**src/rtl/div_pkg.sv**
```systemverilog
// Shared types and constants for the sequential restoring divider.
package div_pkg;

  typedef enum logic [1:0] {
    IDLE,
    RUN,
    DONE
  } state_e;

  localparam int unsigned DIV_N_DEF = 4;

  function automatic int unsigned cnt_w(input int unsigned n);
    return $clog2(n + 1);
  endfunction

  localparam int unsigned CNT_W_DEF = cnt_w(DIV_N_DEF);

endpackage

```
**src/rtl/div_step.sv**
```systemverilog
// One restoring-division step: shift in a dividend bit, trial-subtract, restore on borrow.
module div_step
  import div_pkg::*;
#(
  parameter int unsigned N = DIV_N_DEF
) (
  input  logic [N-1:0] partial_rem,
  input  logic         dvd_bit,
  input  logic [N-1:0] divisor,
  output logic [N-1:0] new_rem,
  output logic         q_bit
);

  logic [N:0] shifted;
  logic [N:0] trial;

  // partial_rem < divisor holds on entry, so bit N of the trial is a valid sign.
  always_comb begin
    shifted = {partial_rem, dvd_bit};
    trial   = shifted - {1'b0, divisor};
    q_bit   = ~trial[N];
    new_rem = q_bit ? trial[N-1:0] : shifted[N-1:0];
  end

endmodule

```
**src/rtl/div4_seq.sv**
```systemverilog
// Sequential unsigned restoring divider, one quotient bit per clock, MSB first.
// Optional macro DIV4_DBZ_FLAG_EN adds a dbz output and a fast divide-by-zero path.
module div4_seq
  import div_pkg::*;
#(
  parameter int unsigned N = DIV_N_DEF
) (
  input  logic         clk,
  input  logic         reset,
  input  logic         start,
  input  logic [N-1:0] dividend,
  input  logic [N-1:0] divisor,
  output logic         busy,
  output logic         done,
`ifdef DIV4_DBZ_FLAG_EN
  output logic         dbz,
`endif
  output logic [N-1:0] quotient,
  output logic [N-1:0] remainder
);

  localparam int unsigned CW = cnt_w(N);

  state_e        state_q;
  logic [N-1:0]  dvd_q;
  logic [N-1:0]  dvs_q;
  logic [N-1:0]  prem_q;
  logic [N-2:0]  qw_q;
  logic [CW-1:0] cnt_q;
  logic          busy_q;
  logic          done_q;
  logic [N-1:0]  quot_q;
  logic [N-1:0]  rem_q;
`ifdef DIV4_DBZ_FLAG_EN
  logic          dbz_q;
`endif

  logic [N-1:0]  rem_d;
  logic          qbit_d;
  logic [N-1:0]  quot_d;

  div_step #(.N(N)) u_step (
    .partial_rem (prem_q),
    .dvd_bit     (dvd_q[N-1]),
    .divisor     (dvs_q),
    .new_rem     (rem_d),
    .q_bit       (qbit_d)
  );

  assign quot_d = {qw_q, qbit_d};

  always_ff @(posedge clk) begin
    if (reset) begin
      state_q <= IDLE;
      dvd_q   <= '0;
      dvs_q   <= '0;
      prem_q  <= '0;
      qw_q    <= '0;
      cnt_q   <= '0;
      busy_q  <= 1'b0;
      done_q  <= 1'b0;
      quot_q  <= '0;
      rem_q   <= '0;
`ifdef DIV4_DBZ_FLAG_EN
      dbz_q   <= 1'b0;
`endif
    end else begin
      case (state_q)
        IDLE: begin
          if (start) begin
            dvd_q  <= dividend;
            dvs_q  <= divisor;
            prem_q <= '0;
            qw_q   <= '0;
            cnt_q  <= '0;
            busy_q <= 1'b1;
            state_q <= RUN;
`ifdef DIV4_DBZ_FLAG_EN
            if (divisor == '0) begin
              state_q <= DONE;
              done_q  <= 1'b1;
              dbz_q   <= 1'b1;
              quot_q  <= '1;
              rem_q   <= dividend;
            end
`endif
          end
        end
        RUN: begin
          prem_q <= rem_d;
          dvd_q  <= {dvd_q[N-2:0], 1'b0};
          qw_q   <= quot_d[N-2:0];
          cnt_q  <= cnt_q + 1'b1;
          if (cnt_q == CW'(N - 1)) begin
            state_q <= DONE;
            done_q  <= 1'b1;
            quot_q  <= quot_d;
            rem_q   <= rem_d;
          end
        end
        DONE: begin
          state_q <= IDLE;
          done_q  <= 1'b0;
          busy_q  <= 1'b0;
`ifdef DIV4_DBZ_FLAG_EN
          dbz_q   <= 1'b0;
`endif
        end
        default: state_q <= IDLE;
      endcase
    end
  end

  assign busy      = busy_q;
  assign done      = done_q;
  assign quotient  = quot_q;
  assign remainder = rem_q;
`ifdef DIV4_DBZ_FLAG_EN
  assign dbz       = dbz_q;
`endif

endmodule

```
**config.mk**
```make
export PLATFORM = asap7
export DESIGN_NAME = div4_seq
export DESIGN_NICKNAME = d
export VERILOG_FILES = /design/src/rtl/div_pkg.sv /design/src/rtl/div_step.sv /design/src/rtl/div4_seq.sv
export SDC_FILE = /design/constraint.sdc
export NUM_CORES = 1
export LEC_CHECK = 0
export ABC_AREA = 1
export BUFFER_PORTS_ARGS = -buffer_cell BUFx4_ASAP7_75t_R
export CORE_ASPECT_RATIO = 0.8
export CORE_MARGIN = 2
export CORE_UTILIZATION = 40
export CORNER = TC
export CTS_BUF_LIST = BUFx16f_ASAP7_75t_R
export DETAILED_ROUTE_END_ITERATION = 16
export PLACE_DENSITY = 0.64
export SLEW_MARGIN = 20
export SYNTH_ARGS = -nofsm -noshare
export SYNTH_HDL_FRONTEND = slang
export SYNTH_SLANG_ARGS = --single-unit
```
**constraint.sdc**
```tcl
# times in ps, capacitances in fF
create_clock -name clk -period 410 [get_ports clk]
set_input_delay 61.5 -clock clk [delete_from_list [all_inputs] [get_ports clk]]
set_output_delay 61.5 -clock clk [all_outputs]
set_load 5 [all_outputs]
```
Yosys cells after proc, flatten, opt, wreduce, memory -nomap -nowiden
Cells that the tools add are included.
- add/subtract/negate cells: 2
- equal/unequal tests: 5
- multiplexer cells: 15
- bitwise gates (word level): 1
- reduce and logical (&&, ||, !) cells: 10
- operator list (operator ; number):
    case mux 4 bit (2 select lines) ; 2
    2-to-1 mux 4 bit ; 3
    case mux 3 bit (2 select lines) ; 2
    AND reduction 2 bit ; 6
    nonzero test 2 bit ; 3
    subtractor 5 x 4 -> 5 bit ; 1
    2-to-1 mux 2 bit ; 2
    inequality test 2 bit (second input constant) ; 2
    case mux 1 bit (2 select lines) ; 2
    case mux 2 bit (2 select lines) ; 1
    adder 3 x 1 -> 3 bit (second input constant) ; 1
    equality test 3 x 2 -> 1 bit (second input constant) ; 1
    2-to-1 mux 3 bit ; 1
    equality test 2 x 1 -> 1 bit (second input constant) ; 1
    equality test 2 bit (second input constant) ; 1
    zero test 2 bit ; 1
    2-to-1 mux 1 bit ; 2
    inverter 1 bit ; 1
- register bits: 30
- input bits: 11
- output and inout port bits: 10
- word-level logic and storage cells: 43

Logic depth before layout (Yosys ltp)
Gate-level depths: netlist of the first run.
- depth after elaboration: 3
- gate-level depth with buffers: 12
- depth with buffers taken out: 12

By module
A second synthesis of the first run with hierarchy kept.
- cell total of the unflattened synthesis: 213
- area, all modules: 26.273 um^2
- modules (own cells, without submodules) (module ; times used ; cells an instance ; area an instance (um^2) ; sequential area each (um^2)):
    div4_seq ; 1 ; 169 ; 21.724 ; 8.748
    div_step ; 1 ; 44 ; 4.549 ; 0.000

Worst setup path before layout of the first run
OpenSTA, ideal clock, no wires.
- path type: flip-flop to flip-flop
- start point: reg dvd_q[3]
- end point: reg rem_q[3], in the netlist remainder[3]
- library setup time: 21.0 ps
- arrival: 290.9 ps
- required time: 389.0 ps
- path slack: 98.1 ps
- cell stages (with the launch flop): 12
- path buffers: 0
- clock period less this slack: 311.9 ps
- cell sequence: DFFHQNx1 INVx1 NOR2x1 FAx1 INVx1 NAND2x1 NAND2x1 OAI21x1 NAND2x2 AOI21x1 NOR2x1 AOI21x1
- longest elaborated chain between the ends: 2
- RTL lines (element ; line ; source):
    start: declaration ; div4_seq.sv:25 ; logic [N-1:0] dvd_q;
    start signal: assignment ; div4_seq.sv:71 ; dvd_q <= dividend;
    start signal: assignment ; div4_seq.sv:91 ; dvd_q <= {dvd_q[N-2:0], 1'b0};
    subtractor 5 x 4 -> 5 bit ; div_step.sv:20 ; trial = shifted - {1'b0, divisor};
    2-to-1 mux 4 bit ; div_step.sv:22 ; new_rem = q_bit ? trial[N-1:0] : shifted[N-1:0];
    end signal: assignment ; div4_seq.sv:98 ; rem_q <= rem_d;
    end: declaration ; div4_seq.sv:33 ; logic [N-1:0] rem_q;
Every way passes these cells.
A chain may end at the register's enable or synchronous reset.

Worst setup path in the final report of the first run
- start point: reg dvd_q[3]
- end point: reg rem_q[0], in the netlist remainder[0]
- longest elaborated chain between the ends: 2
- RTL lines (element ; line):
    subtractor 5 x 4 -> 5 bit ; div_step.sv:20
    2-to-1 mux 4 bit (*) ; div_step.sv:22
Every way passes the cells marked *; elsewhere a longest branch is shown, timed or not.

==> results of run 1 <==
[worst paths after layout]
| path | cells past startpoint | end | startpoint |
|---|---|---|---|
| worst max-delay path | 11 | remainder[0]$_SDFFE_PP0P_ | dvd_q[3]$_SDFFE_PP0P_ |
| worst max register to register | 11 | remainder[0]$_SDFFE_PP0P_ | dvd_q[3]$_SDFFE_PP0P_ |
| worst min register to register | 2 | remainder[2]$_SDFFE_PP0P_ | remainder[2]$_SDFFE_PP0P_ |
| worst min-delay path | 2 | prem_q[3]$_SDFFE_PP0P_ | reset |
[cells in the final DEF (no fill, tap or decap), drive strengths merged]
cell type	Yosys	routed
AO22	3	3
FA	2	2
INV	37	40
OR2	1	1
OA211	5	5
AND3	4	4
OR3	3	3
AOI21	17	17
NAND2	24	24
BUF	6	26
AND2	9	9
AO21	14	14
OAI21	6	6
XNOR2	2	2
AO32	2	2
AOI22	1	1
NOR2	11	11
DFFHQN	30	30
OA21	10	10
[report_power, final]
part | internal [W] | switching (W)
Sequential | 0.0000926 | 0.00000357
Combinational | 0.0000191 | 0.0000272
Clock | 0.0000857 | 0.0000392
Total | 0.000198 | 0.0000700
[per-stage QoR]
stage	total power, W	hold WS, ps	setup WS (ps)	area (µm²)
4_1_cts	0.000269	47.8	82.7	27.9
3_3_place_gp	0.000144	64.2	86.6	26.2
6_report	0.000268	48.7	84.4	27.9
5_1_grt	0.000274	47.6	68.8	27.9
3_5_place_dp	0.000145	64.4	79.3	26.2
2_1_floorplan	0.000138	62.6	98.1	23.2
[logic make-up after synthesis]
group,after synthesis,synth area share (%)
xor gates and xnor gates,2,1.38
AOI/OAI and AO/OA,58,27.2
and+or+nand+nor,52,21.6
DFF,30,37.7
buffers and inverters,43,10.4
adders and majority gates,2,1.76
[registers in the layout (all words and copies together), names as in the netlist]
register and count:
done 1, dvd_q 4, prem_q 4, busy 1
quotient 4, qw_q 3, dvs_q 4, remainder 4
state_q 2, cnt_q 3
[final cells by class]
class / instances / share of cell area, %
Sequential cell: 30 / 31.3
Clock buffer: 5 / 5.74
Inverter: 37 / 6.52
Multi-Input combinational cell: 114 / 43.2
Tap cell: 48 / 5.01
Clock inverter: 3 / 0.626
Timing Repair Buffer: 21 / 7.62
[critical path, delay by kind of cell (launching register included)]
kind | cells | cell delay, ps
AND/OR/NAND/NOR | 5 | 90
AO/OA/AOI/OAI | 3 | 63
flip-flops | 1 | 61
buffers and inverters | 2 | 51
adder cells (fa/ha/maj) | 1 | 45
[per-layer routing]
metal,global-route usage (%),vias up,wire length (µm)
M1,-,635,-
M2,8.66,781,172
M3,6.50,56,172
M4,2.49,11,43
M5,1.09,0,7
M6,0,0,0
M7,0,-,0
[synthesized netlist by cell type]
cell type,count
AOI21x1,17
AND2x2,8
DFFHQNx1,30
AO21x1,14
NOR2x2,2
AND3x1,4
AO22x2,2
INVx4,1
OR2x2,1
OA211x2,5
XNOR2x2,2
NOR2x1,9
OAI21x1,6
AO22x1,1
AOI22x1,1
FAx1,2
AND2x4,1
INVx3,2
INVx1,30
AO32x1,2
OA21x2,10
BUFx6f,2
OR3x1,3
NAND2x1,19
INVx2,3
INVx5,1
NAND2x2,5
BUFx2,4
==> results by group, run 1 <==
Run status
  • Status: complete, no violations

STA
  • Relative slew margins: between 50% and 60%
  • Pins Over Slew Limit: 0
  • FMAX: about 3000 MHz
  • RSZ-0062 raised after global routing: false
  • Final critical-path required period: around 330 ps
  • Sum of negative setup slack: 0 ps
  • Tcrit/Tclk final: approximately four fifths
  • Worst-Margin Slew: about 140 ps
  • Endpoints failing setup: 0
  • Fin. Hold Viols: 0
  • Clk_skew: ~2.1 ps

Critical path
  • Critical path endpoint category: flop
  • R2R setup slack: ~84 ps
  • Setup CP Type: flop to flop
  • Critical Path Start Type: flop
  • CP arrival: between 300 and 400 ps
  • Critical-path cell list: INVx1 -> NOR2x1 -> FAx1 -> INVx1 -> NAND2x1 -> NAND2x1 -> OAI21x1 -> NAND2x2 -> AOI21x1 -> NOR2x1 -> AOI21x1
  • Slowest stage delay, CP: ~61 ps
  • Crit-path max FO: 5
  • Critical path's slowest cell: DFFHQNx1
  • Required @ worst endpoint: between 400 and 500 ps

Drt
  • Routed via count: ~1,500
  • Initial DRT Pass Iterations: 2
  • Detail Route Antenna Nets: 0
  • # DRC: 0
  • Vias per inst: roughly 5.7
  • 1st-iter DRT viols: 57
  • Routed WL: 395 µm
  • WL per Instance: 1.53 µm

Logic synthesis
  • Yosys warnings: 1
  • Synth Net Count: 200
  • Synth top area cells: DFFHQNx1 (38%), AOI21x1 (8.5%), NAND2x1 (7.2%), INVx1 (5.7%), AO21x1 (5.3%)
  • Synth top area share: 37.7%
  • Syn Area/Cell: 0.124 µm²
  • Post-synth top area cell: DFFHQNx1
  • Synth Register Bits: 30
  • Distinct cells, synth: 28
  • Cell count after synthesis: roughly 190
  • Post-Syn Area: between 20 and 25 µm²
  • Register area share after synthesis: around 38%

Floorplanning
  • Die H: between 10 and 15 µm
  • Die area: roughly 140 µm²
  • Starting density of the core: 42.5%
  • Die W: about 13 µm
  • IO Pins: 21
  • Core area: ~55 µm²
  • # rows: 24

Finish
  • Ant. Diodes: 0
  • Register cell area after layout: between 8 and 9 µm²
  • Post-Layout Cell Count: roughly 260
  • Fin util: 51.2%
  • Area grow syn2layout: 20.4%
  • Share of cells above drive strength 1: between 30 and 40%
  • Fillers: approximately 300
  • Final net count: around 220
  • Multi-input gate area: ~12 µm²

Clocking
  • CTS Buffer Depth: 2
  • H-tree depth: 2
  • Hold Buf Count CTS: 0
  • Cts repair resizes: 0
  • Worst skew pair latency: approximately 39 ps
  • Cts bufs inserted: 5
  • Root Driver: BUFx16f
  • CTS tree: done
  • Setup bufs post-CTS: 0
  • Clock Sinks: 30
  • Clock slew at reported path FFs: 9 ps

Global routing
  • First-pass GRT wire length: ~650 µm
  • Grt total ovfl: 0
  • Largest net degree at the start of global routing: 22
  • Gr usage total: under 10%
  • Vias in the first global route: about 1,400

Placement
  • Final Wtd Congestion: around 0.52
  • Port Buf Inserts: 20
  • DP Wirelength: roughly 320 µm
  • DP Cell Count: 250

Power and ir drop
  • Static Leak: 26.0 nW
  • Pwr Density: ~9600 nW/µm²
  • Maximum VDD drop: ~0.0028 V

Job
  • Max_cap viols: 0

Worst hold path
  • Hold WC Path Type: input pin to flop
Note: power is estimated with default switching activity, not from simulation.
==> inputs of run 2 (changes only) <==
- ABC_AREA: 1 -> 0
- clock period: 410 -> 305 ps (I/O delays scaled with it)
==> run 2 against run 1 <==
Net effect:
- sequential cell count did not move
- wire length up 7.8%
- critical endpoint is now remainder[3]$_SDFFE_PP0P_
- sequential share of layout area grew 1.2 points
- clock-buffer cell count is the same
- clock skew is 0.12 ps lower
- critical path type unchanged
- highest routed layer unchanged
==> results by group, run 2 <==
Drt
  • Vias per inst: 6.30 (+9.6%)
  • Routed via count: 1,525 (+2.8%)
  • M3 WL post-DR: 198 µm (+15%)
  • Detail Route Antenna Nets: 0 (unchanged)
  • WL per Instance: 1.76 µm (+15%)
  • Routed WL: 426 µm (+7.8%)
  • # DRC: 0 (unchanged)
  • WL M2: 175 µm (+1.7%)
  • M4 routed WL: 43 µm (unchanged)
  • Initial DRT Pass Iterations: 3 (+1)
  • 1st-iter DRT viols: 43 (-25%)

Critical path
  • Critical path's slowest cell: DFFHQNx1
  • CP top delay family: compound AO/OA/AOI/OAI gates
  • Required @ worst endpoint: 339 ps (-96 ps)
  • Critical Path Start Type: flop
  • Slowest stage delay, CP: 51 ps (-10 ps)
  • Critical-path cell list: INVx1 -> AND2x2 -> FAx1 -> AO21x1 -> AO221x2 -> NAND2x2 -> BUFx3 -> AOI211x1 -> OR3x1
  • CP bufs+invs: 2 (unchanged)
  • Crit-path max FO: 7 (+2)
  • CP arrival: 328 ps (-22 ps)
  • Critical path endpoint category: flop
  • Setup CP Type: flop to flop

Clocking
  • Clock slew at reported path FFs: 9 ps (about the same)
  • Hold Buf Count CTS: 0 (unchanged)
  • Root Driver: BUFx16f
  • CTS Buffer Depth: 2 (unchanged)
  • Setup bufs post-CTS: 0 (unchanged)
  • Cts repair resizes: 0 (unchanged)
  • H-tree depth: 2 (unchanged)
  • Worst skew pair latency: 40 ps (about the same)
  • CTS tree: done
  • Cts bufs inserted: 5 (unchanged)
  • Clock Sinks: 30 (unchanged)

Logic synthesis
  • Primary FF master, synth: DFFHQNx1
  • Synth Net Count: 181 (-9.5%)
  • Asr flop ratio synth: 0% (unchanged)
  • Post-synth top area cell: DFFHQNx1
  • Synth top area cells: DFFHQNx1 (40%), OA211x2 (8.6%), NAND2x1 (6.1%), AND2x2 (5.3%), INVx1 (5.3%)
  • Synth top area share: 40.5% (+2.8 points)
  • Post-synth top cells: DFFHQNx1 (30), INVx1 (26), OA211x2 (16), NAND2x1 (15), AND2x2 (13)
  • Syn Area/Cell: 0.129 µm² (+3.7%)
  • Distinct cells, synth: 32 (+14%)
  • Cell count after synthesis: 168 (-10%)
  • Most numerous cell in the Yosys netlist: DFFHQNx1
  • Yosys warnings: 1 (unchanged)
  • Synth Register Bits: 30 (unchanged)
  • Register area share after synthesis: 40.5% (+2.8 points)
  • Post-Syn Area: 21.6 µm² (-6.8%)

Finish
  • Ant. Diodes: 0 (unchanged)
  • Fin util: 53.1% (+1.9 points)
  • Register cell area after layout: 8.75 µm² (unchanged)
  • Final net count: 208 (-6.3%)
  • Fillers: 243 (-18%)
  • Multi-input gate area: 11.1 µm² (-8.2%)
  • Most frequent cells in the layout: DFFHQNx1 (30), INVx1 (26), BUFx4 (20)
  • Area grow syn2layout: 24.3%
  • Commonest non-fill, non-tap cell in the layout: DFFHQNx1
  • Share of cells above drive strength 1: 41.3% (+7.0 points)

STA
  • RSZ-0062 raised after global routing: false
  • Endpoints failing setup: 0 (unchanged)
  • Final critical-path required period: 294 ps (-31.3 ps)
  • Final WS setup: 10.8 ps (-73.7 ps)
  • Sum of negative setup slack: 0 ps (unchanged)
  • Clk_skew: 1.97 ps (-0.115 ps)
  • Hold slack: 39.5 ps (-9.23 ps)
  • Relative slew margins: 74.4% (+19 points)
  • Worst-Margin Slew: 81.9 ps (-61.2 ps)
  • FMAX: 3400 MHz (+11%)
  • Tcrit/Tclk final: 96.5% (+17 points)
  • Fin. Hold Viols: 0 (unchanged)
  • Pins Over Slew Limit: 0 (unchanged)

Power and ir drop
  • Static Leak: 25.5 nW (-2.2%)
  • Power Internal: 0.000268 W (+36%)
  • Maximum VDD drop: 0.00489 V (+72%)
  • Psw: 0.0000882 W (+26%)
  • Sw Share: 24.7% (-1.4 points)
  • Final Power: 0.000356 W (+33%)
  • Pwr Density: 13,300 nW/µm² (+39%)
  • Clock power frac: 47.3% (+0.6 points)
  • Combinational power share: 16.0% (-1.3 points)
  • Seq pwr share: 36.7% (+0.7 points)

Placement
  • Final Wtd Congestion: 0.544 (+4.8%)
  • Port Buf Inserts: 20 (unchanged)
  • Pre-CTS setup slack: 15.1 ps (-64.2 ps)
  • DP Wirelength: 329 µm (+3.2%)

Global routing
  • Largest net degree at the start of global routing: 14 (-36%)
  • Gr usage total: 4.22% (+0.41 points)
  • Grt total ovfl: 0 (unchanged)
  • Vias in the first global route: 1,447 (+3.9%)
  • First-pass GRT wire length: 697 µm (+7.6%)

Floorplanning
  • Core area: 50.6 µm² (-7.2%)
  • # rows: 23 (-4.2%)
  • Die area: 129 µm² (-4.5%)
  • IO Pins: 21 (unchanged)
  • Starting density of the core: 42.7% (+0.18 points)
  • Die W: 12.2 µm (-2.4%)
  • Die H: 10.6 µm (-2.2%)

Job
  • Max_cap viols: 0 (unchanged)

Worst hold path
  • Hold WC Path Type: input pin to flop

Run status
  • Status: complete, no violations
run 2: cell count changes after synthesis, moves of 4 or more:
| cell | delta |
|---|---|
| AOI21x1 | -16 |
| OA211x2 | +11 |
| AO21x1 | -7 |
| AND2x2 | +5 |
| AOI211x1 | +4 |
| INVx1 | -4 |
| NAND2x1 | -4 |
| NAND2x2 | -4 |
| NOR2x1 | -4 |
| OAI21x1 | -4 |
run 2: cell families after synthesis:
family | Yosys count | synth area share [%]
AND/OR/NAND/NOR | 51 | 21.4
AO/OA/AOI/OAI | 48 | 26.5
buffers and inverters | 35 | 8.36
flip-flops | 30 | 40.5
adder cells (fa/ha/maj) | 3 | 2.56
XOR/XNOR | 1 | 0.742
run 2: through the flow:
step                      instances  area, µm²
after floorplan                 168       21.6
after global placement          234       25.1
after detailed placement        234       25.1
after CTS                       242       26.9
after global routing            242       26.9
final                           242       26.9
run 2: worst reg2reg max path, stage delays in order, from the launching register on:
cell and delay [ps]:
DFFHQNx1 51, INVx1 18, AND2x2 25, FAx1 27, AO21x1 31, AO221x2 40
NAND2x2 22, BUFx3 28, AOI211x1 16, OR3x1 31
run 2: layout make-up:
| cell class | instances | area share (%) |
|---|---|---|
| tap | 46 | 4.99 |
| clock inverter | 3 | 0.651 |
| timing repair buffer | 27 | 9.88 |
| multi-input combinational | 103 | 41.2 |
| inverter | 28 | 4.77 |
| sequential | 30 | 32.6 |
| clock buffer | 5 | 5.97 |
run 2: power groups by stage:
stage | Sequential, W | Combinational (W) | Clock (W)
2_1_floorplan | 0.000133 | 0.0000447 | 0
3_3_place_gp | 0.000133 | 0.0000560 | 0
3_5_place_dp | 0.000133 | 0.0000571 | 0
4_1_cts | 0.000131 | 0.0000572 | 0.000170
5_1_grt | 0.000131 | 0.0000594 | 0.000175
6_report | 0.000131 | 0.0000571 | 0.000168
run 2: routing by layer:
| layer | global-route usage (%) | part of all wire [%] | vias to the layer above |
|---|---|---|---|
| M7 | 0 | 0 | - |
| M6 | 0 | 0 | 0 |
| M5 | 1.22 | 2.1 | 0 |
| M4 | 2.34 | 10 | 20 |
| M3 | 7.84 | 46 | 78 |
| M2 | 9.17 | 41 | 802 |
| M1 | - | - | 625 |
run 2: worst paths after layout:
check	start	endpoint	slack, ps	depth (start not counted)
setup reg to reg	dvs_q[0]$_SDFFE_PP0P_	remainder[3]$_SDFFE_PP0P_	11	9
hold / removal	reset	dvd_q[1]$_SDFFE_PP0P_	40	2
setup / recovery	dvs_q[0]$_SDFFE_PP0P_	remainder[3]$_SDFFE_PP0P_	11	9
hold reg to reg	dvd_q[1]$_SDFFE_PP0P_	dvd_q[1]$_SDFFE_PP0P_	59	1
==> inputs of run 3 (changes only) <==
- REMOVE_ABC_BUFFERS: not set -> 1
==> run 3 against run 2 <==
Net effect:
- sequential power about the same
- non-clock buffer count decreased by 2
- first-iteration DRC count decreased by 47%
- die area unchanged
- highest routed layer unchanged
- sequential cell count unchanged
- final cell count decreased by 0.83%
==> results by group, run 3 (synthesized netlist as in run 2, its figures left out) <==
Run status
  • Status: complete, no violations

Critical path
  • Required @ worst endpoint: 334 ps (-5 ps)
  • Setup CP Type: flop to flop
  • Worst path depth: 8 (-1)
  • Critical path endpoint category: flop
  • CP arrival: 325 ps (-3 ps)
  • Critical path's slowest cell: DFFHQNx1
  • Crit-path max FO: 10 (+3)
  • CP bufs+invs: 1 (-1)
  • Critical-path cell list: INVx1 -> AND2x2 -> FAx1 -> AO21x1 -> AO221x2 -> NAND2x2 -> AND5x1 -> OR3x2
  • CP top delay family: simple AND/OR/NAND/NOR gates
  • Reg2Reg Depth: 8 (-1)
  • Critical Path Start Type: flop
  • Slowest stage delay, CP: 52 ps (about the same)

Floorplanning
  • Starting density of the core: 42.7% (unchanged)
  • Die H: 10.6 µm (unchanged)
  • Die area: 129 µm² (unchanged)
  • Core area: 50.6 µm² (unchanged)
  • # rows: 23 (unchanged)
  • IO Pins: 21 (unchanged)
  • Die W: 12.2 µm (unchanged)

STA
  • Pins Over Slew Limit: 0 (unchanged)
  • Clk_skew: 2.13 ps (+0.159 ps)
  • Relative slew margins: 70.2% (-4.2 points)
  • FMAX: 3380 MHz (-0.68%)
  • RSZ-0062 raised after global routing: false
  • Endpoints failing setup: 0 (unchanged)
  • Worst-Margin Slew: 95.4 ps (+13.5 ps)
  • Tcrit/Tclk final: 97.1% (+0.66 points)
  • Sum of negative setup slack: 0 ps (unchanged)
  • Final critical-path required period: 296 ps (+2.02 ps)
  • Fin. Hold Viols: 0 (unchanged)

Finish
  • Ant. Diodes: 0 (unchanged)
  • Area grow syn2layout: 23.7%
  • Final net count: 206 (-0.96%)
  • Share of cells above drive strength 1: 40.2% (-1.1 points)
  • Commonest non-fill, non-tap cell in the layout: DFFHQNx1
  • Most frequent cells in the layout: DFFHQNx1 (30), INVx1 (27), BUFx4 (20)

Clocking
  • Root Driver: BUFx16f
  • H-tree depth: 2 (unchanged)
  • Hold Buf Count CTS: 0 (unchanged)
  • Cts repair resizes: 0 (unchanged)
  • Clock slew at reported path FFs: 10 ps (about the same)
  • Setup bufs post-CTS: 0 (unchanged)
  • Worst skew pair latency: 39 ps (about the same)
  • CTS tree: done
  • Cts bufs inserted: 5 (unchanged)
  • Clock Sinks: 30 (unchanged)
  • CTS Buffer Depth: 2 (unchanged)

Drt
  • Initial DRT Pass Iterations: 2 (-1)
  • Routed WL: 424 µm (-0.47%)
  • Routed via count: 1,577 (+3.4%)
  • 1st-iter DRT viols: 23 (-47%)
  • Detail Route Antenna Nets: 0 (unchanged)
  • Vias per inst: 6.57 (+4.3%)
  • WL per Instance: 1.77 µm (+0.36%)
  • # DRC: 0 (unchanged)

Placement
  • Final Wtd Congestion: 0.518 (-4.7%)
  • DP Wirelength: 321 µm (-2.4%)
  • Port Buf Inserts: 20 (unchanged)

Power and ir drop
  • Combinational power share: 15.7% (-0.3 points)
  • Clock power frac: 47.3% (about the same)
  • Psw: 0.0000867 W (-1.7%)
  • Maximum VDD drop: 0.00716 V (+46%)
  • Pwr Density: 13,200 nW/µm² (-0.36%)
  • Power Internal: 0.000267 W (-0.57%)
  • Sw Share: 24.5% (-0.20 points)
  • Final Power: 0.000353 W (-0.84%)
  • Static Leak: 25.3 nW (-0.50%)
  • Seq pwr share: 37.0% (+0.3 points)

Worst hold path
  • Hold Crit Depth: 2 (unchanged)
  • Hold WC Path Type: input pin to flop

Global routing
  • Vias in the first global route: 1,479 (+2.2%)
  • Largest net degree at the start of global routing: 15 (+1)
  • First-pass GRT wire length: 689 µm (-1.1%)
  • Grt total ovfl: 0 (unchanged)
  • Gr usage total: 4.15% (-0.074 points)

Job
  • Max_cap viols: 0 (unchanged)
==> run 3: cell types whose count changed in the layout (fill, tap and decap cells not counted), sizes merged <==
cell and delta:
BUF -2
==> run 3: metal layers <==
metal	up-vias	track usage (%)	wire length (µm)
M2	868	9.38	178
M7	-	0	0
M3	70	7.43	191
M4	18	1.85	38
M5	0	1.60	16
M1	621	-	-
M6	0	0	0
==> run 3: area by class of cell <==
type	instances	area (µm²)
repair buffers	25	2.54
clock buffers	5	1.60
flip-flops and latches	30	8.75
multi-input cells	103	11.1
well taps	46	1.34
fillers	258	23.9
inverters	28	1.28
clock inverters	3	0.160
==> run 3: power by group through the flow <==
| stage | clock [W] | sequential (W) | combinational [W] |
|---|---|---|---|
| floorplan | 0 | 0.000133 | 0.0000426 |
| global placement | 0 | 0.000133 | 0.0000545 |
| detailed placement | 0 | 0.000133 | 0.0000553 |
| CTS | 0.000168 | 0.000131 | 0.0000555 |
| global route | 0.000173 | 0.000131 | 0.0000580 |
| finish | 0.000167 | 0.000131 | 0.0000555 |
==> run 3: per-stage QoR <==
| step | area (µm²) | worst slack (ps) | utilization [%] | cells | hold slack [ps] |
|---|---|---|---|---|---|
| after floorplan | 21.1 | 1.50 | - | 161 | 41.4 |
| after global placement | 25.0 | 12.3 | 49.3 | 232 | 57.7 |
| after detailed placement | 25.0 | 7.52 | 49.3 | 232 | 58.0 |
| after CTS | 26.7 | 9.85 | 52.8 | 240 | 38.6 |
| after global routing | 26.7 | 1.89 | 52.8 | 240 | 40.4 |
| final | 26.7 | 8.74 | 52.8 | 240 | 40.0 |
==> run 3: worst paths after layout <==
path                              start                   endpoint  slack (ps)
setup / recovery  dvs_q[0]$_SDFFE_PP0P_  remainder[0]$_SDFFE_PP0P_           9
hold / removal                    reset      dvd_q[3]$_SDFFE_PP0P_          40
setup reg to reg  dvs_q[0]$_SDFFE_PP0P_  remainder[0]$_SDFFE_PP0P_           9
hold reg to reg   dvd_q[1]$_SDFFE_PP0P_      dvd_q[1]$_SDFFE_PP0P_          60
